<file path="src/rtl/mem_pkg.sv">
// Shared definitions for the data-memory access controller: data type
// encodings, read/write polarity, controller states and small helpers.
package mem_pkg;

    localparam logic [1:0] DT_BYTE  = 2'b00;
    localparam logic [1:0] DT_HALF  = 2'b01;
    localparam logic [1:0] DT_WORD  = 2'b10;
    localparam logic [1:0] DT_DWORD = 2'b11;

    localparam logic RW_READ  = 1'b1;
    localparam logic RW_WRITE = 1'b0;

    typedef enum logic [2:0] {
        IDLE,
        CHECK,
        SETUP,
        STROBE,
        RELEASE,
        DONE
    } state_t;

    // Halfwords need an even address, words and doublewords a multiple of four.
    function automatic logic isMisaligned(input logic [1:0] dtype, input logic [1:0] lowAddr);
        logic bad;
        bad = 1'b0;
        case (dtype)
            DT_HALF:           bad = lowAddr[0];
            DT_WORD, DT_DWORD: bad = |lowAddr;
            default:           bad = 1'b0;
        endcase
        return bad;
    endfunction

    // Zero-pads narrow store data so unused memory lanes never see stale bits.
    function automatic logic [31:0] storeWord(input logic [1:0] dtype, input logic [31:0] data);
        logic [31:0] word;
        word = data;
        case (dtype)
            DT_BYTE: word = {24'b0, data[7:0]};
            DT_HALF: word = {16'b0, data[15:0]};
            default: word = data;
        endcase
        return word;
    endfunction

endpackage

</file>
<file path="src/rtl/load_extend.sv">
// Formats a word returned by memory into the 64-bit load result:
// byte/halfword zero- or sign-extension, words zero-extended.
module load_extend
    import mem_pkg::*;
(
    input  logic [1:0]  dtype_i,
    input  logic        signedLd_i,
    input  logic [31:0] word_i,
    output logic [63:0] result_o
);

    // Pick the extension that matches the access size.
    always_comb begin
        result_o = {32'b0, word_i};
        case (dtype_i)
            DT_BYTE: result_o = signedLd_i ? {{56{word_i[7]}}, word_i[7:0]}
                                           : {56'b0, word_i[7:0]};
            DT_HALF: result_o = signedLd_i ? {{48{word_i[15]}}, word_i[15:0]}
                                           : {48'b0, word_i[15:0]};
            default: result_o = {32'b0, word_i};
        endcase
    end

endmodule

</file>
<file path="src/rtl/mem_access_ctrl.sv">
// CPU-side initiator for the MOV/MOC data-memory handshake. Takes one
// load/store from the datapath, checks alignment, runs one or two word
// transfers (doublewords are split) and reports rdata/err with a done pulse.
module mem_access_ctrl
    import mem_pkg::*;
#(
    parameter int ADDR_W   = 8,
    parameter int TIMEOUT  = 15,
    parameter int MIN_WAIT = 1
) (
    input  logic              clk,
    input  logic              reset,
    input  logic              req,
    input  logic              rw,
    input  logic [1:0]        dtype,
    input  logic              signed_ld,
    input  logic [ADDR_W-1:0] addr,
    input  logic [63:0]       wdata,
    output logic [63:0]       rdata,
    output logic              busy,
    output logic              done,
    output logic              err,
    output logic              MOV,
    output logic              ReadWrite,
    output logic [ADDR_W-1:0] Address,
    output logic [1:0]        DataType,
    output logic [31:0]       MemDataOut,
    input  logic [31:0]       MemDataIn,
    input  logic              MOC
);

    localparam int CNT_MAX = (TIMEOUT > MIN_WAIT) ? TIMEOUT : MIN_WAIT;
    localparam int CNT_W   = $clog2(CNT_MAX + 1);
    localparam logic [ADDR_W-1:0] BEAT_STRIDE = ADDR_W'(4);

    state_t             state_q;
    logic               rw_q;
    logic [1:0]         dtype_q;
    logic               signedLd_q;
    logic [ADDR_W-1:0]  addr_q;
    logic [63:0]        wdata_q;
    logic               beat_q;
    logic [CNT_W-1:0]   waitCnt_q;
    logic [CNT_W-1:0]   waitCnt_d;
    logic [31:0]        word0_q;

    logic [63:0]        rdata_q;
    logic               busy_q;
    logic               done_q;
    logic               err_q;
    logic               mov_q;
    logic               readWrite_q;
    logic [ADDR_W-1:0]  address_q;
    logic [1:0]         dataType_q;
    logic [31:0]        memDataOut_q;

    logic [63:0]        loadResult;
    logic               waitMet;
    logic               waitExpired;
    logic               isDword;

    load_extend uLoadExtend (
        .dtype_i    (dtype_q),
        .signedLd_i (signedLd_q),
        .word_i     (MemDataIn),
        .result_o   (loadResult)
    );

    // Wait counter advance and the two STROBE exit conditions it feeds.
    always_comb begin
        waitCnt_d   = waitCnt_q + CNT_W'(1);
        waitMet     = (waitCnt_d >= CNT_W'(MIN_WAIT)) && MOC;
        waitExpired = (waitCnt_d >= CNT_W'(TIMEOUT));
        isDword     = (dtype_q == DT_DWORD);
    end

    // Controller FSM; every bus and status output is registered here.
    always_ff @(posedge clk) begin
        if (reset) begin
            state_q      <= IDLE;
            rw_q         <= RW_WRITE;
            dtype_q      <= DT_BYTE;
            signedLd_q   <= 1'b0;
            addr_q       <= '0;
            wdata_q      <= '0;
            beat_q       <= 1'b0;
            waitCnt_q    <= '0;
            word0_q      <= '0;
            rdata_q      <= '0;
            busy_q       <= 1'b0;
            done_q       <= 1'b0;
            err_q        <= 1'b0;
            mov_q        <= 1'b0;
            readWrite_q  <= RW_WRITE;
            address_q    <= '0;
            dataType_q   <= DT_BYTE;
            memDataOut_q <= '0;
        end else begin
            done_q <= 1'b0;
            unique case (state_q)
                IDLE: begin
                    if (req) begin
                        rw_q       <= rw;
                        dtype_q    <= dtype;
                        signedLd_q <= signed_ld;
                        addr_q     <= addr;
                        wdata_q    <= wdata;
                        beat_q     <= 1'b0;
                        err_q      <= 1'b0;
                        busy_q     <= 1'b1;
                        state_q    <= CHECK;
                    end
                end
                CHECK: begin
                    if (isMisaligned(dtype_q, addr_q[1:0])) begin
                        err_q   <= 1'b1;
                        done_q  <= 1'b1;
                        state_q <= DONE;
                    end else begin
                        address_q    <= addr_q;
                        dataType_q   <= isDword ? DT_WORD : dtype_q;
                        readWrite_q  <= rw_q;
                        memDataOut_q <= storeWord(dtype_q, wdata_q[31:0]);
                        state_q      <= SETUP;
                    end
                end
                SETUP: begin
                    waitCnt_q <= '0;
                    mov_q     <= 1'b1;
                    state_q   <= STROBE;
                end
                STROBE: begin
                    if (waitMet) begin
                        mov_q   <= 1'b0;
                        state_q <= RELEASE;
                        if (rw_q == RW_READ) begin
                            if (!isDword) begin
                                rdata_q <= loadResult;
                            end else if (!beat_q) begin
                                word0_q <= MemDataIn;
                            end else begin
                                rdata_q <= {MemDataIn, word0_q};
                            end
                        end
                    end else if (waitExpired) begin
                        mov_q   <= 1'b0;
                        err_q   <= 1'b1;
                        done_q  <= 1'b1;
                        state_q <= DONE;
                    end else begin
                        waitCnt_q <= waitCnt_d;
                    end
                end
                RELEASE: begin
                    if (isDword && !beat_q) begin
                        beat_q       <= 1'b1;
                        address_q    <= address_q + BEAT_STRIDE;
                        memDataOut_q <= wdata_q[63:32];
                        state_q      <= SETUP;
                    end else begin
                        done_q  <= 1'b1;
                        state_q <= DONE;
                    end
                end
                DONE: begin
                    busy_q  <= 1'b0;
                    state_q <= IDLE;
                end
                default: state_q <= IDLE;
            endcase
        end
    end

    assign rdata      = rdata_q;
    assign busy       = busy_q;
    assign done       = done_q;
    assign err        = err_q;
    assign MOV        = mov_q;
    assign ReadWrite  = readWrite_q;
    assign Address    = address_q;
    assign DataType   = dataType_q;
    assign MemDataOut = memDataOut_q;

endmodule

</file>
<file path="config.mk">
export PLATFORM = ihp-sg13g2
export DESIGN_NAME = mem_access_ctrl
export DESIGN_NICKNAME = d
export VERILOG_FILES = /design/src/rtl/mem_pkg.sv /design/src/rtl/load_extend.sv /design/src/rtl/mem_access_ctrl.sv
export SDC_FILE = /design/constraint.sdc
export NUM_CORES = 1
export LEC_CHECK = 0
export BUFFER_PORTS_ARGS = -buffer_cell sg13g2_buf_2
export CAP_MARGIN = 20
export CORE_AREA = 17 17 211 214
export DETAILED_ROUTE_END_ITERATION = 8
export DIE_AREA = 0 0 228 231
export GPL_TIMING_DRIVEN = 0
export HOLD_SLACK_MARGIN = 0.12
export PLACE_DENSITY_LB_ADDON = 0.3
export SYNTH_ARGS = -nofsm -noshare
export SYNTH_HDL_FRONTEND = slang
export SYNTH_SLANG_ARGS = --single-unit
</file>
<file path="constraint.sdc">
create_clock -name clk -period 2.1 [get_ports clk]
set_clock_uncertainty 0.2 [all_clocks]
set_input_delay 0.21 -clock clk [delete_from_list [all_inputs] [get_ports clk]]
set_output_delay 0.21 -clock clk [all_outputs]
set_load 0.02 [all_outputs]
</file>
<file path="ihp-sg13g2_excerpts/config.mk">
# Some lines of ihp-sg13g2/config.mk
# The design's config.mk overrides what is set with ?=.
export DONT_USE_CELLS += \
sg13g2_lgcp_1 \
sg13g2_sighold \
sg13g2_slgcp_1 \
sg13g2_dfrbp_2
export IO_PLACER_V ?= Metal2
export IO_PLACER_H ?= Metal3
export MIN_ROUTING_LAYER    ?= Metal2
export MAX_ROUTING_LAYER    ?= Metal5
</file>
<file path="ihp-sg13g2_excerpts/tech.lef">
# Some lines of ihp-sg13g2/lef/sg13g2_tech.lef
LAYER Metal2
  TYPE ROUTING ;
  DIRECTION VERTICAL ;
  PITCH 0.48 ;
  WIDTH 0.20 ;
END Metal2
LAYER Metal3
  TYPE ROUTING ;
  DIRECTION HORIZONTAL ;
  PITCH 0.42 ;
  WIDTH 0.20 ;
END Metal3
LAYER Metal4
  TYPE ROUTING ;
  DIRECTION VERTICAL ;
  PITCH 0.48 ;
  WIDTH 0.20 ;
END Metal4
LAYER Metal5
  TYPE ROUTING ;
  DIRECTION HORIZONTAL ;
  PITCH 0.42 ;
  WIDTH 0.20 ;
END Metal5
# Some lines of ihp-sg13g2/lef/sg13g2_stdcell.lef
SITE CoreSite
  CLASS CORE ;
  SIZE 0.48 BY 3.78 ;
END CoreSite
</file>
<file path="ihp-sg13g2_excerpts/setRC.tcl">
# Some lines of ihp-sg13g2/setRC.tcl
# kohm/um and pF/um, for estimates until the routed wires are extracted.
set_layer_rc -layer Metal2 -resistance 2.53519E-03 -capacitance 1.69121E-04
set_layer_rc -layer Metal3 -resistance 1.54329E-03 -capacitance 1.82832E-04
set_layer_rc -layer Metal4 -resistance 6.31424E-04 -capacitance 1.66454E-04
set_layer_rc -layer Metal5 -resistance 6.84051E-04 -capacitance 8.57431E-05
set_wire_rc -signal -resistance 2.07259E-03 -capacitance 1.73072E-04
set_wire_rc -clock -resistance 2.48603E-03 -capacitance 1.44812E-04
</file>
<file path="ihp-sg13g2_excerpts/cells.lib">
/* An excerpt, not the whole library; the values are those that the flow read. Cells: for some kinds
   of gate, the type with the most total area after synthesis of run 1. It also covers part of the
   worst setup path after layout of run 1. Delay tables are given for some arcs of that path.
   Further tables are examples, with their first few index points only. Everything else is left out.
   */
/* ihp-sg13g2/lib/sg13g2_stdcell_typ_1p20V_25C.lib */
library (sg13g2_stdcell_typ_1p20V_25C) {
  delay_model : table_lookup;
  capacitive_load_unit (1,pf);
  leakage_power_unit : "1pW";
  time_unit : "1ns";
  voltage_unit : "1V";
  nom_temperature : 25;
  nom_voltage : 1.2;
  operating_conditions (sg13g2_stdcell_typ_1p20V_25C) {
    process : 1;
    temperature : 25;
    voltage : 1.2;
  }
  power_lut_template (POWER_7x7ds1) {
    variable_1 : input_transition_time;
    variable_2 : total_output_net_capacitance;
  }
  lu_table_template (TIMING_DELAY_7x7ds1) {
    variable_1 : input_net_transition;
    variable_2 : total_output_net_capacitance;
  }
  power_lut_template (passive_POWER_7x1ds1) {
    variable_1 : input_transition_time;
  }
  cell (sg13g2_a21oi_1) {
    area : 9.072;
    cell_leakage_power : 114.477;
    pin (Y) {
      direction : "output";
      function : "!((A1*A2)+B1)";
    }
    pin (A1) {
      direction : "input";
      capacitance : 0.00301392;
    }
    pin (A2) {
      direction : "input";
      capacitance : 0.00304949;
    }
    pin (B1) {
      direction : "input";
      capacitance : 0.00287829;
    }
  }
  cell (sg13g2_and2_2) {
    area : 10.8864;
    pin (X) {
      direction : "output";
      function : "(A*B)";
      timing () {
        related_pin : "A";
        timing_sense : positive_unate;
        timing_type : combinational;
        cell_rise (TIMING_DELAY_7x7ds1) {
          index_1 ("0.0186, 0.0966, 0.174, 0.3294, 0.6408, 1.263, 2.5074");
          index_2 ("0.001, 0.0468, 0.078, 0.1296, 0.216, 0.36, 0.6");
          values ( \
            "0.0820807, 0.159907, 0.203916, 0.275894, 0.395791, 0.595289, 0.927413", \
            "0.118442, 0.19711, 0.241118, 0.313148, 0.432952, 0.632504, 0.964502", \
            "0.144467, 0.225039, 0.269157, 0.341088, 0.460988, 0.660486, 0.993144", \
            "0.182449, 0.26686, 0.310517, 0.38244, 0.502466, 0.701372, 1.03367", \
            "0.23521, 0.328383, 0.37218, 0.443671, 0.562209, 0.760825, 1.09278", \
            "0.306442, 0.415833, 0.461847, 0.532135, 0.650169, 0.848118, 1.17892", \
            "0.401213, 0.535841, 0.585831, 0.658504, 0.77806, 0.974555, 1.30447" \
          );
        }
      }
    }
    pin (A) {
      direction : "input";
      capacitance : 0.00253864;
    }
    pin (B) {
      direction : "input";
      capacitance : 0.00255322;
    }
  }
  cell (sg13g2_dfrbpq_1) {
    area : 48.9888;
    cell_leakage_power : 510.516;
    pin (Q) {
      direction : "output";
      function : "IQ";
    }
    pin (CLK) {
      direction : "input";
      capacitance : 0.00276968;
      internal_power () {
        rise_power (passive_POWER_7x1ds1) {
          index_1 ("0.0186, 0.0966, 0.174");
          values ( \
            "0.0110468, 0.0106605, 0.0106869" \
          );
        }
      }
    }
    pin (D) {
      direction : "input";
      capacitance : 0.00141962;
    }
    pin (RESET_B) {
      direction : "input";
      capacitance : 0.00508666;
    }
    ff (IQ,IQN) {
      clear : "RESET_B'";
      clocked_on : "CLK";
      next_state : "D";
    }
  }
  cell (sg13g2_dlygate4sd3_1) {
    area : 16.3296;
    pin (X) {
      direction : "output";
      function : "A";
      timing () {
        related_pin : "A";
        timing_sense : positive_unate;
        timing_type : combinational;
        cell_rise (TIMING_DELAY_7x7ds1) {
          index_1 ("0.0186, 0.0966, 0.174, 0.3294, 0.6408, 1.263, 2.5074");
          index_2 ("0.001, 0.0234, 0.039, 0.0648, 0.108, 0.18, 0.3");
          values ( \
            "0.345051, 0.422955, 0.467798, 0.540285, 0.660611, 0.859992, 1.19218", \
            "0.385669, 0.463611, 0.508373, 0.581009, 0.70106, 0.900757, 1.23277", \
            "0.415674, 0.493533, 0.53849, 0.610883, 0.731079, 0.930462, 1.26296", \
            "0.461351, 0.539393, 0.584227, 0.656789, 0.776793, 0.976513, 1.30874", \
            "0.528205, 0.60632, 0.651133, 0.723748, 0.843957, 1.04332, 1.37549", \
            "0.623385, 0.701443, 0.746487, 0.818748, 0.938895, 1.13876, 1.4709", \
            "0.743936, 0.822147, 0.867085, 0.939523, 1.05976, 1.25922, 1.59155" \
          );
        }
      }
    }
    pin (A) {
      direction : "input";
      capacitance : 0.00150175;
    }
  }
  cell (sg13g2_nand2_1) {
    area : 7.2576;
    cell_leakage_power : 81.2456;
    pin (Y) {
      direction : "output";
      function : "!(A*B)";
      internal_power () {
        related_pin : "B";
        rise_power (POWER_7x7ds1) {
          index_1 ("0.0186, 0.0966");
          index_2 ("0.001, 0.0234");
          values ( \
            "0.00191815, 0.00206323", \
            "0.00176814, 0.00192937" \
          );
        }
      }
    }
    pin (A) {
      direction : "input";
      capacitance : 0.00288593;
    }
    pin (B) {
      direction : "input";
      capacitance : 0.00297812;
    }
  }
  cell (sg13g2_nand2b_2) {
    area : 14.5152;
    pin (Y) {
      direction : "output";
      function : "!(!A_N*B)";
      timing () {
        related_pin : "B";
        timing_sense : negative_unate;
        timing_type : combinational;
        cell_fall (TIMING_DELAY_7x7ds1) {
          index_1 ("0.0186, 0.0966, 0.174, 0.3294, 0.6408, 1.263, 2.5074");
          index_2 ("0.001, 0.0468, 0.078, 0.1296, 0.216, 0.36, 0.6");
          values ( \
            "0.0274965, 0.129096, 0.195818, 0.305778, 0.489816, 0.795967, 1.30659", \
            "0.0485484, 0.170376, 0.237851, 0.348011, 0.532262, 0.838785, 1.34963", \
            "0.0602434, 0.206255, 0.277839, 0.389677, 0.573805, 0.880281, 1.39175", \
            "0.0761152, 0.262702, 0.346226, 0.467526, 0.655995, 0.963397, 1.47363", \
            "0.099079, 0.347005, 0.453088, 0.598841, 0.810331, 1.13004, 1.64208", \
            "0.131598, 0.468002, 0.607383, 0.796731, 1.05601, 1.42521, 1.97253", \
            "0.178514, 0.631787, 0.824381, 1.07649, 1.41881, 1.88333, 2.53376" \
          );
        }
      }
    }
    pin (A_N) {
      direction : "input";
      capacitance : 0.00219968;
    }
    pin (B) {
      direction : "input";
      capacitance : 0.00561566;
    }
  }
}
</file>
The excerpt's cells in the synthesized netlist of run 1 --
Cells by type:
- dfrbpq_1 | count 227, total area 11120.5 um2
- nand2_1 | count 288, total area 2090.2 um2
- a21oi_1 | count 150, total area 1360.8 um2
- nand2b_2 | count 1, total area 14.5 um2
- and2_2 | count 1, total area 10.9 um2
- other types (34) | count 586, total area 5867.0 um2
- total | count 1253, total area 20463.9 um2

Slew, load and delay along the final worst setup path of run 1 --
Loads are pin plus wire capacitance. Wire resistance can move a delay away from a plain table lookup.
Start of the path: path type reg-to-reg, launch clock arrival 0.2911 ns
Arc by arc:
- dfrbpq_1 | arc CLK to Q, edge in and out rise to rise, input wire delay 0.0000 ns, input slew 0.0263 ns, output load 0.0177 pF, cell delay 0.2088 ns, arrival at the output 0.4999 ns
- buf_16 | arc A to X, edge in and out rise to rise, input wire delay 0.0001 ns, input slew 0.0798 ns, output load 0.0239 pF, cell delay 0.0900 ns, arrival at the output 0.5900 ns
- buf_2 | arc A to X, edge in and out rise to rise, input wire delay 0.0002 ns, input slew 0.0227 ns, output load 0.0493 pF, cell delay 0.1312 ns, arrival at the output 0.7214 ns
- and2_2 | arc A to X, edge in and out rise to rise, input wire delay 0.0009 ns, input slew 0.1071 ns, output load 0.0100 pF, cell delay 0.1374 ns, arrival at the output 0.8597 ns
- buf_8 | arc A to X, edge in and out rise to rise, input wire delay 0.0001 ns, input slew 0.0406 ns, output load 0.0355 pF, cell delay 0.0798 ns, arrival at the output 0.9396 ns
- nand2b_2 | arc B to Y, edge in and out rise to fall, input wire delay 0.0002 ns, input slew 0.0309 ns, output load 0.0324 pF, cell delay 0.1025 ns, arrival at the output 1.0424 ns
- nor4_2 | arc D to Y, edge in and out fall to rise, input wire delay 0.0003 ns, input slew 0.1070 ns, output load 0.0125 pF, cell delay 0.1593 ns, arrival at the output 1.2020 ns
- buf_8 | arc A to X, edge in and out rise to rise, input wire delay 0.0001 ns, input slew 0.1668 ns, output load 0.0471 pF, cell delay 0.1345 ns, arrival at the output 1.3366 ns
- buf_1 | arc A to X, edge in and out rise to rise, input wire delay 0.0010 ns, input slew 0.0414 ns, output load 0.0131 pF, cell delay 0.0949 ns, arrival at the output 1.4326 ns
- nand2_1 | arc B to Y, edge in and out rise to fall, input wire delay 0.0002 ns, input slew 0.0618 ns, output load 0.0057 pF, cell delay 0.0695 ns, arrival at the output 1.5022 ns
- a21oi_1 | arc A1 to Y, edge in and out fall to rise, input wire delay 0.0001 ns, input slew 0.0466 ns, output load 0.0064 pF, cell delay 0.0884 ns, arrival at the output 1.5906 ns
- dlygate4sd3_1 | arc A to X, edge in and out rise to rise, input wire delay 0.0001 ns, input slew 0.0881 ns, output load 0.0046 pF, cell delay 0.3936 ns, arrival at the output 1.9843 ns
At the end point: data arrival time 1.9844 ns, required time 2.0740 ns, setup slack 0.0897 ns

==> results of run 1 <==
==> critical path, cell delays in order, from the launching register on <==
cell	delay, ps
dfrbpq_1	210
buf_16	90
buf_2	130
and2_2	140
buf_8	80
nand2b_2	100
nor4_2	160
buf_8	130
buf_1	90
nand2_1	70
a21oi_1	90
dlygate4sd3_1	390
==> path summary, 6_finish.rpt <==
| path | depth (start not counted) | end |
|---|---|---|
| worst max-delay path | 11 | word0_q[0] |
| worst min-delay path | 2 | word0_q[27] |
| worst max register to register | 11 | word0_q[0] |
| worst min register to register | 2 | word0_q[27] |
==> metal layers <==
metal   up-vias  wire, um
Metal5        -        30
Metal4        4      5660
Metal3      736     23800
Metal2     5861     32500
Metal1     5787         -
==> kinds of logic after synthesis <==
group | count (synthesis) | share of synthesized area
AND/OR/NAND/NOR | 649 | 0.264
flip-flops | 227 | 0.543
AO/OA/AOI/OAI | 223 | 0.111
buffers and inverters | 133 | 0.0646
multiplexers | 17 | 0.0151
XOR/XNOR | 3 | 0.00213
other | 1 | 0.000355
==> power groups by stage <==
stage	logic [mW]	clock network [mW]	registers [mW]
finish	1.57	3.97	6.30
global route	1.68	4.11	6.31
CTS	1.47	3.92	6.28
floorplan	0.631	0	6.38
global placement	1.06	0	6.33
detailed placement	1.17	0	6.34
==> repair_timing <==
action,CTS,global route
endpoints found under the setup margin,56,125
setup buffers,3,2
resized for setup,3,20
hold buffers,245,0
pin swaps,2,0
hold endpoints to repair,198,0
==> synth_stat cells (2+ instances only) <==
master      n  area, um^2
o21ai_1    14         127
nor2_1    121         878
a221oi_1    3        43.5
buf_2      25         227
buf_8      14         330
nand2_2    31         337
nand3_1    31         281
nor3_1     79         717
or2_1       2        18.1
nor4_1      2        21.8
dfrbpq_1  227       11100
nor2b_1     2        18.1
and3_1     24         305
a21oi_2    32         464
nand3b_1    3        38.1
nand2_1   288        2090
mux2_1     17         308
and4_1      2        29.0
a21oi_1   150        1360
buf_4      12         174
a22oi_1    20         217
and2_1     39         354
a21o_1      4        50.8
or4_1       8         116
nand4_1     6        65.3
xor2_1      2        29.0
buf_1      57         414
inv_1      23         125
nand2b_1    5        45.4
==> per-stage QoR <==
step	hold slack (ps)	utilization	setup TNS [ps]
2_1_floorplan	76.6	-	0
3_3_place_gp	84.5	0.646	0
3_5_place_dp	86.8	0.664	-4560
4_1_cts	120	0.818	0
5_1_grt	133	0.820	0
6_report	113	0.820	0
==> registers in the layout (all words and copies together), names as in the netlist, 2 cells and up <==
register	flops
DataType	2
state_q	3
rdata	64
Address	8
MemDataOut	32
waitCnt_q	4
word0_q	32
wdata_q	64
addr_q	8
dtype_q	2
==> final cells by class <==
class                   count  area [um^2]  area share
flip-flops and latches    227        11100       0.363
multi-input cells         892         8020       0.262
repair buffers            564         6770       0.221
clock buffers              42         1710      0.0559
tie cells                 227         1650      0.0538
plain buffers             109         1190      0.0389
inverters                  24          136     0.00445
==> results.txt, run 1 <==
status: completed
num rows: 51
GRT Overall Usage: 0.150
Slew @ Worst Pin: 388 ps
Synthesis Warnings: 1
GRT Residual Overflow: 0
Metal2 usage: 0.398
Max VDD drop: 22.6 mV
Reg2Reg Launch Point: dtype_q[0]
Switching Fraction: 0.196
layout cell share with drive strength beyond 1: 0.194
Hold Vio Cnt, Final: 0
IO buf count: 220
worst hold path type: flop to flop
htree depth: 3
first-pass GRT wire length: 91700 um
Final Critical Period: 2010 ps
vias per cell: 5.94
TritonCTS Buffers: 38
RSZ-0062 raised after global routing: no
Gate Count Post-Synth: 1253
Post-DRT Antenna Nets: 0
mapped cell area: 20500 um^2
TAP cells: 0
Root Buffer: buf_8
power consumption: 11.8 mW
Area after DPL: 24800 um^2
Unique masters post-synth: 39
final cycle utilization of the critical path: 0.957
die height: 231 um
Final WS setup: 89.7 ps
Worst Hold Launch: word0_q[27]
Max clock buf depth: 3
layer with the highest usage: Metal2
DR WL/cell: 29.7 um
pre-CTS setup slack: -158 ps
Arr. time, crit path: 1980 ps
peak fanout along the critical path: 8
crit path from: dtype_q[0]
Pleak: 708 nW
clock power share: 0.335
pins over their fanout limit: 0
critical path capture point type: flop
Core ar.: 37300 um^2
P_sw: 2.32 mW
Max Cap Viol: 0
Clk Latency, worst-skew pair: 290 ps
Final nets: 2195
Die Footprint: 52700 um^2
CTS tree: built
drt first pass iters: 5
WS Path Type: flop to flop
antenna violations before repair: 0
Starting DRT DRC Count: 1210
I/O Pins: 223
sequential share of the synthesized area: 0.543
RePlAce Congestion: 0.537
Final setup viols: 0
global-route Metal3 utilization: 0.204
commonest non-fill, non-tap cell in the layout: nand2_1
Filler cells: 1290
DIE WIDTH: 228 um
number of global-route vias before repair: 12100
Antenna Cells: 0
placed instance count: 1791
synthesis-to-finish area growth: 49.5%
Cell Count, Final, Fillers Out: 2085
Final Slew Violations: 0
crit start category: flop
Critical Path RT: 2070 ps
Avg Cell Area, Syn: 16.3 um^2
final WL: 62000 um
flop2flop setup slack: 90 ps
Initial Utilization: 0.549
internal power: 9.52 mW
clock slew at reported path FFs: 30 ps
Vias: 12400
fmax: 497 MHz
Metal4 Usage GRT: 0.0179
dominant synthesized flop cell: dfrbpq_1
Rel. slew slack: 0.845
number of remaining DRC errors: 0
PwrDens: 387 nW/um^2
pin count of the biggest net entering global routing: 11
Seq cells post-synth: 227
most frequent cells in the layout: 288 x nand2_1, 264 x buf_2, 245 x dlygate4sd3_1, 227 x dfrbpq_1, 227 x tiehi
Num Clock Sinks: 227
Combinational Power Share: 0.133
HPWL Detailed: 40000 um
Final Cell Area: 30600 um^2
Reg power frac: 0.532
Note: power is estimated with default switching activity, not from simulation.
==> run 2, diff against run 1 <==
- REMOVE_ABC_BUFFERS: default -> 1
==> results.txt, run 2 (synthesis gave the netlist of run 1 again) <==
status: completed (unchanged)
delay of the slowest critical-path stage: 190 ps (was 390 ps)
Arr. time, crit path: 1960 ps (was 1980 ps)
first-pass GRT wire length: 91200 um (was 91700 um)
Antenna Cells: 0 (unchanged)
drt first pass iters: 5 (unchanged)
Clk Latency, worst-skew pair: 290 ps (about the same)
Final Slew Violations: 0 (unchanged)
pre-CTS setup slack: -554 ps (was -158 ps)
Slew @ Worst Pin: 395 ps (was 388 ps)
WS Path Type: flop to flop (unchanged)
critical path capture point type: flop (unchanged)
Final Critical Period: 2010 ps (about the same)
crit start category: flop (unchanged)
peak fanout along the critical path: 8 (unchanged)
Initial Utilization: 0.549 (unchanged)
PwrDens: 389 nW/um^2 (was 387 nW/um^2)
P_sw: 2.28 mW (was 2.32 mW)
pins over their fanout limit: 0 (unchanged)
Reg area: 11100 um^2 (unchanged)
Final Cell Area: 30100 um^2 (was 30600 um^2)
Final WS setup: 88.5 ps (was 89.7 ps)
Final setup viols: 0 (unchanged)
Max Cap Viol: 0 (unchanged)
clock slew at reported path FFs: 30 ps (about the same)
Switching Fraction: 0.194 (was 0.196)
final hold slack: 115 ps (was 113 ps)
Rel. slew slack: 0.843 (was 0.845)
Num Clock Sinks: 227 (unchanged)
Max clock buf depth: 3 (unchanged)
synthesis-to-finish area growth: 47.3% (was 49.5%)
worst hold path type: flop to flop (unchanged)
most frequent cells in the layout: 287 x nand2_1, 254 x dlygate4sd3_1, 249 x buf_2, 227 x dfrbpq_1, 227 x tiehi (was 288 x nand2_1, 264 x buf_2, 245 x dlygate4sd3_1, 227 x dfrbpq_1, 227 x tiehi)
RR Endpoint: MemDataOut[28] (was word0_q[0])
GRT Overall Usage: 0.147 (was 0.150)
pin count of the biggest net entering global routing: 9 (was 11)
Cell Chain, Critical Path: buf_4 -> nor2b_2 -> nand2_2 -> buf_2 -> buf_2 -> buf_4 -> o21ai_1 -> buf_2 -> buf_2 -> buf_2 -> buf_2 -> nor2_1 -> nor3_1 (was buf_16 -> buf_2 -> and2_2 -> buf_8 -> nand2b_2 -> nor4_2 -> buf_8 -> buf_1 -> nand2_1 -> a21oi_1 -> dlygate4sd3_1)
antenna violations before repair: 0 (unchanged)
HPWL Detailed: 35800 um (was 40000 um)
fmax: 497 MHz (about the same)
clock power share: 0.336 (was 0.335)
final WL: 59900 um (was 62000 um)
Final nets: 2159 (was 2195)
Area after DPL: 24000 um^2 (was 24800 um^2)
GRT Residual Overflow: 0 (unchanged)
Vias: 12200 (was 12400)
die height: 231 um (unchanged)
flop2flop setup slack: 90 ps (about the same)
multi-input logic area: 8060 um^2 (was 8020 um^2)
final cycle utilization of the critical path: 0.958 (was 0.957)
Filler cells: 1296 (was 1290)
TritonCTS Buffers: 38 (unchanged)
Crit-path slowest cell: dfrbpq_1 (was dlygate4sd3_1)
Pleak: 733 nW (was 708 nW)
Post-DRT Antenna Nets: 0 (unchanged)
CTS tree: built (unchanged)
Root Buffer: buf_8 (unchanged)
DR WL/cell: 29.2 um (was 29.7 um)
Reg power frac: 0.538 (was 0.532)
IO buf count: 222 (was 220)
Critical Path RT: 2050 ps (was 2070 ps)
number of global-route vias before repair: 12200 (was 12100)
Worst Setup EP: MemDataOut[28] (was word0_q[0])
sum of negative setup slack: 0 ps (unchanged)
layout cell share with drive strength beyond 1: 0.185 (was 0.194)
Starting DRT DRC Count: 1068 (was 1210)
critical path's most frequent cell: buf_2 (was buf_8)
RePlAce Congestion: 0.542 (was 0.537)
Core ar.: 37300 um^2 (unchanged)
commonest non-fill, non-tap cell in the layout: nand2_1 (unchanged)
Max VDD drop: 6.22 mV (was 22.6 mV)
DIE WIDTH: 228 um (unchanged)
crit path from: state_q[2] (was dtype_q[0])
htree depth: 3 (unchanged)
num rows: 51 (unchanged)
Reg2Reg Launch Point: state_q[2] (was dtype_q[0])
FF-to-FF path depth: 13 (was 11)
internal power: 9.45 mW (was 9.52 mW)
vias per cell: 5.95 (was 5.94)
TAP cells: 0 (unchanged)
I/O Pins: 223 (unchanged)
Die Footprint: 52700 um^2 (unchanged)
Hold Vio Cnt, Final: 0 (unchanged)
Combinational Power Share: 0.126 (was 0.133)
number of remaining DRC errors: 0 (unchanged)
## run 2: cell count changes in the layout (fill, tap and decap cells not counted), moves of 3 or more
cell | previous run | this run
nor3_2 | 0 | 3
buf_2 | 264 | 249
buf_8 | 24 | 9
dlygate4sd3_1 | 245 | 254
nor3_1 | 79 | 76
buf_1 | 135 | 122
## run 2: per-stage QoR
| stage | std cells | power (mW) | utilization |
|---|---|---|---|
| 3_5_place_dp | 1744 | 7.37 | 0.644 |
| 2_1_floorplan | 1370 | 6.92 | - |
| 3_3_place_gp | 1592 | 7.38 | 0.615 |
| 5_1_grt | 2049 | 12.0 | 0.808 |
| 6_report | 2049 | 11.7 | 0.808 |
| 4_1_cts | 2047 | 11.6 | 0.805 |
## run 2: worst max-delay path: cells and delay by family, from the launching register on
family                 cells  cell delay (ps)
AO/OA/AOI/OAI              1              110
flip-flops                 1              190
buffers and inverters      8              990
AND/OR/NAND/NOR            4              380
## run 2: how the worst min path moves through the flow
stage | start | to | slack (ps) | cells past startpoint
finish | addr_q[2] | addr_q[2] | 110 | 2
global placement | Address[1] | Address[1] | 80 | 2
global route | addr_q[2] | addr_q[2] | 140 | 2
floorplan | reset | word0_q[10] | 60 | 1
detailed placement | rdata[10] | rdata[10] | 90 | 2
CTS | wdata_q[11] | wdata_q[11] | 120 | 2
## run 2: repair_timing
action                                 in CTS  in global routing
setup endpoints to repair                 126                110
pin swaps                                   5                  2
setup buffers                               9                  3
gates cloned                                0                  0
hold buffers                              254                  0
endpoints found under the hold margin     197                  0
resized for setup                          32                 26
## run 2: power groups by stage
stage	Combinational [mW]	Sequential (mW)	Clock, mW
final	1.48	6.31	3.94
after global routing	1.59	6.32	4.09
after CTS	1.35	6.29	3.92
after detailed placement	1.03	6.34	0
after global placement	1.02	6.36	0
after floorplan	0.524	6.39	0
## run 2: layout make-up
type / instances / area share
Multi-Input combinational cell: 892 / 0.267
Sequential cell: 227 / 0.369
Tie cell: 227 / 0.0547
Clock buffer: 42 / 0.0567
Timing Repair Buffer: 637 / 0.248
Inverter: 24 / 0.00439
## run 2: layer usage
layer / share of wire / track usage / vias to the layer above / wire (um)
Metal1: - / - / 5707 / -
Metal2: 0.51 / 0.390 / 5740 / 30600
Metal3: 0.41 / 0.211 / 743 / 24400
Metal4: 0.080 / 0.00625 / 8 / 4780
Metal5: 0.00080 / 0 / - / 48
==> run 3, diff against run 2 <==
- CAP_MARGIN: 20 -> default
- CORE_AREA: 17 17 211 214 -> 17 17 210 213
- DIE_AREA: 0 0 228 231 -> 0 0 227 230
==> results.txt, run 3 (synthesis gave the netlist of run 1 again) <==
Starting DRT DRC Count: 1177 (was 1068)
num rows: 51 (unchanged)
die height: 230 um (was 231 um)
Vias: 12200 (about the same)
most frequent cells in the layout: 287 x nand2_1, 267 x dlygate4sd3_1, 250 x buf_2, 227 x dfrbpq_1, 227 x tiehi (was 287 x nand2_1, 254 x dlygate4sd3_1, 249 x buf_2, 227 x dfrbpq_1, 227 x tiehi)
TAP cells: 0 (unchanged)
WS Path Type: flop to flop (unchanged)
Final nets: 2175 (was 2159)
Antenna Cells: 0 (unchanged)
Root Buffer: buf_8 (unchanged)
pre-CTS setup slack: -345 ps (was -554 ps)
worst hold path type: flop to flop (unchanged)
Initial Utilization: 0.552 (was 0.549)
Final WS setup: 109 ps (was 88.5 ps)
status: completed (unchanged)
number of global-route vias before repair: 12200 (about the same)
Max VDD drop: 8.79 mV (was 6.22 mV)
synthesis-to-finish area growth: 48.1% (was 47.3%)
Num Clock Sinks: 227 (unchanged)
DR WL/cell: 28.9 um (was 29.2 um)
HPWL Detailed: 35200 um (was 35800 um)
commonest non-fill, non-tap cell in the layout: nand2_1 (unchanged)
final core occ: 0.817 (was 0.808)
pins over their fanout limit: 0 (unchanged)
GRT Overall Usage: 0.151 (was 0.147)
Hold Vio Cnt, Final: 0 (unchanged)
RePlAce Congestion: 0.554 (was 0.542)
RSZ-0062 raised after global routing: no
Die Footprint: 52200 um^2 (was 52700 um^2)
fmax: 502 MHz (was 497 MHz)
IO buf count: 222 (unchanged)
Final Critical Period: 1990 ps (was 2010 ps)
I/O Pins: 223 (unchanged)
final WL: 59800 um (was 59900 um)
CTS tree: built (unchanged)
Crit-path slowest cell: or4_1 (was dfrbpq_1)
number of remaining DRC errors: 0 (unchanged)
Critical Path RT: 2050 ps (about the same)
clock slew at reported path FFs: 20 ps (was 30 ps)
Core ar.: 37100 um^2 (was 37300 um^2)
Clk Latency, worst-skew pair: 290 ps (about the same)
crit start category: flop (unchanged)
layout cell share with drive strength beyond 1: 0.180 (was 0.185)
Post-DRT Antenna Nets: 0 (unchanged)
PwrDens: 388 nW/um^2 (was 389 nW/um^2)
Max Cap Viol: 0 (unchanged)
critical path capture point type: flop (unchanged)
first-pass GRT wire length: 91400 um (was 91200 um)
Rel. slew slack: 0.821 (was 0.843)
Final Slew Violations: 0 (unchanged)
delay of the slowest critical-path stage: 230 ps (was 190 ps)
Pleak: 720 nW (was 733 nW)
Arr. time, crit path: 1940 ps (was 1960 ps)
pin count of the biggest net entering global routing: 9 (unchanged)
TritonCTS Buffers: 38 (unchanged)
htree depth: 3 (unchanged)
antenna violations before repair: 0 (unchanged)
Final setup viols: 0 (unchanged)
GRT Residual Overflow: 0 (unchanged)
Cell Chain, Critical Path: buf_2 -> buf_4 -> and2_2 -> buf_2 -> nand2b_2 -> nand4_1 -> buf_4 -> buf_2 -> buf_4 -> or4_1 -> a21oi_1 (was buf_4 -> nor2b_2 -> nand2_2 -> buf_2 -> buf_2 -> buf_4 -> o21ai_1 -> buf_2 -> buf_2 -> buf_2 -> buf_2 -> nor2_1 -> nor3_1)
DIE WIDTH: 227 um (was 228 um)
final cycle utilization of the critical path: 0.948 (was 0.958)
peak fanout along the critical path: 8 (unchanged)
vias per cell: 5.88 (was 5.95)
Max clock buf depth: 3 (unchanged)
drt first pass iters: 5 (unchanged)
Slew @ Worst Pin: 449 ps (was 395 ps)
[run 3: cell types whose count changed in the layout (fill, tap and decap cells not counted), sizes merged]
cell,delta
dlygate4sd3,+13
buf,+3
[run 3: per-stage QoR]
step	area, um^2	total power, mW	hold slack (ps)	TNS (ps)	cells
floorplan	20900	6.92	59.9	-285360	1370
global placement	22900	7.38	83.8	-709170	1592
detailed placement	24100	7.37	90.1	-13770	1748
CTS	30200	11.6	121	0	2062
global route	30300	12.0	129	0	2065
finish	30300	11.8	116	0	2065
[run 3: critical path, delay by kind of cell (launching register included)]
family                 cells  cell delay [ps]
DFF                        1              170
and+or+nand+nor            4              620
buffers and inverters      6              790
AOI/OAI and AO/OA          1               80
[run 3: final timing paths]
check / start / endpoint / slack, ps / cells past startpoint
worst max-delay path: dtype_q[1] / rdata[10] / 110 / 11
worst min-delay path: MemDataOut[8] / MemDataOut[8] / 120 / 2
worst max register to register: dtype_q[1] / rdata[10] / 110 / 11
worst min register to register: MemDataOut[8] / MemDataOut[8] / 120 / 2
[run 3: power by group]
part           internal [mW]  switching (mW)  total [mW]
Combinational          0.667           0.833        1.50
Sequential              6.20          0.0972        6.30
Clock                   2.59            1.37        3.96
[run 3: what timing repair did]
item / 4_1_cts / 5_1_grt
endpoints found under the setup margin: 104 / 118
hold buffers: 267 / 0
setup buffers: 5 / 4
hold endpoints to repair: 201 / 0
pin swaps: 2 / 3
gates resized for setup: 23 / 19
[run 3: layout make-up]
| class | instances | area [um^2] |
|---|---|---|
| sequential | 227 | 11100 |
| multi-input combinational | 892 | 8050 |
| fill | 1241 | 6800 |
| timing repair buffer | 653 | 7650 |
| tie | 227 | 1650 |
| inverter | 24 | 132 |
| clock buffer | 42 | 1710 |
[run 3: routing by layer]
layer	up-vias	routed length (um)	share of wire	track usage
Metal4	0	5440	0.091	0.0172
Metal5	-	0	0	0
Metal2	5696	30300	0.51	0.404
Metal1	5738	-	-	-
Metal3	718	24100	0.40	0.208
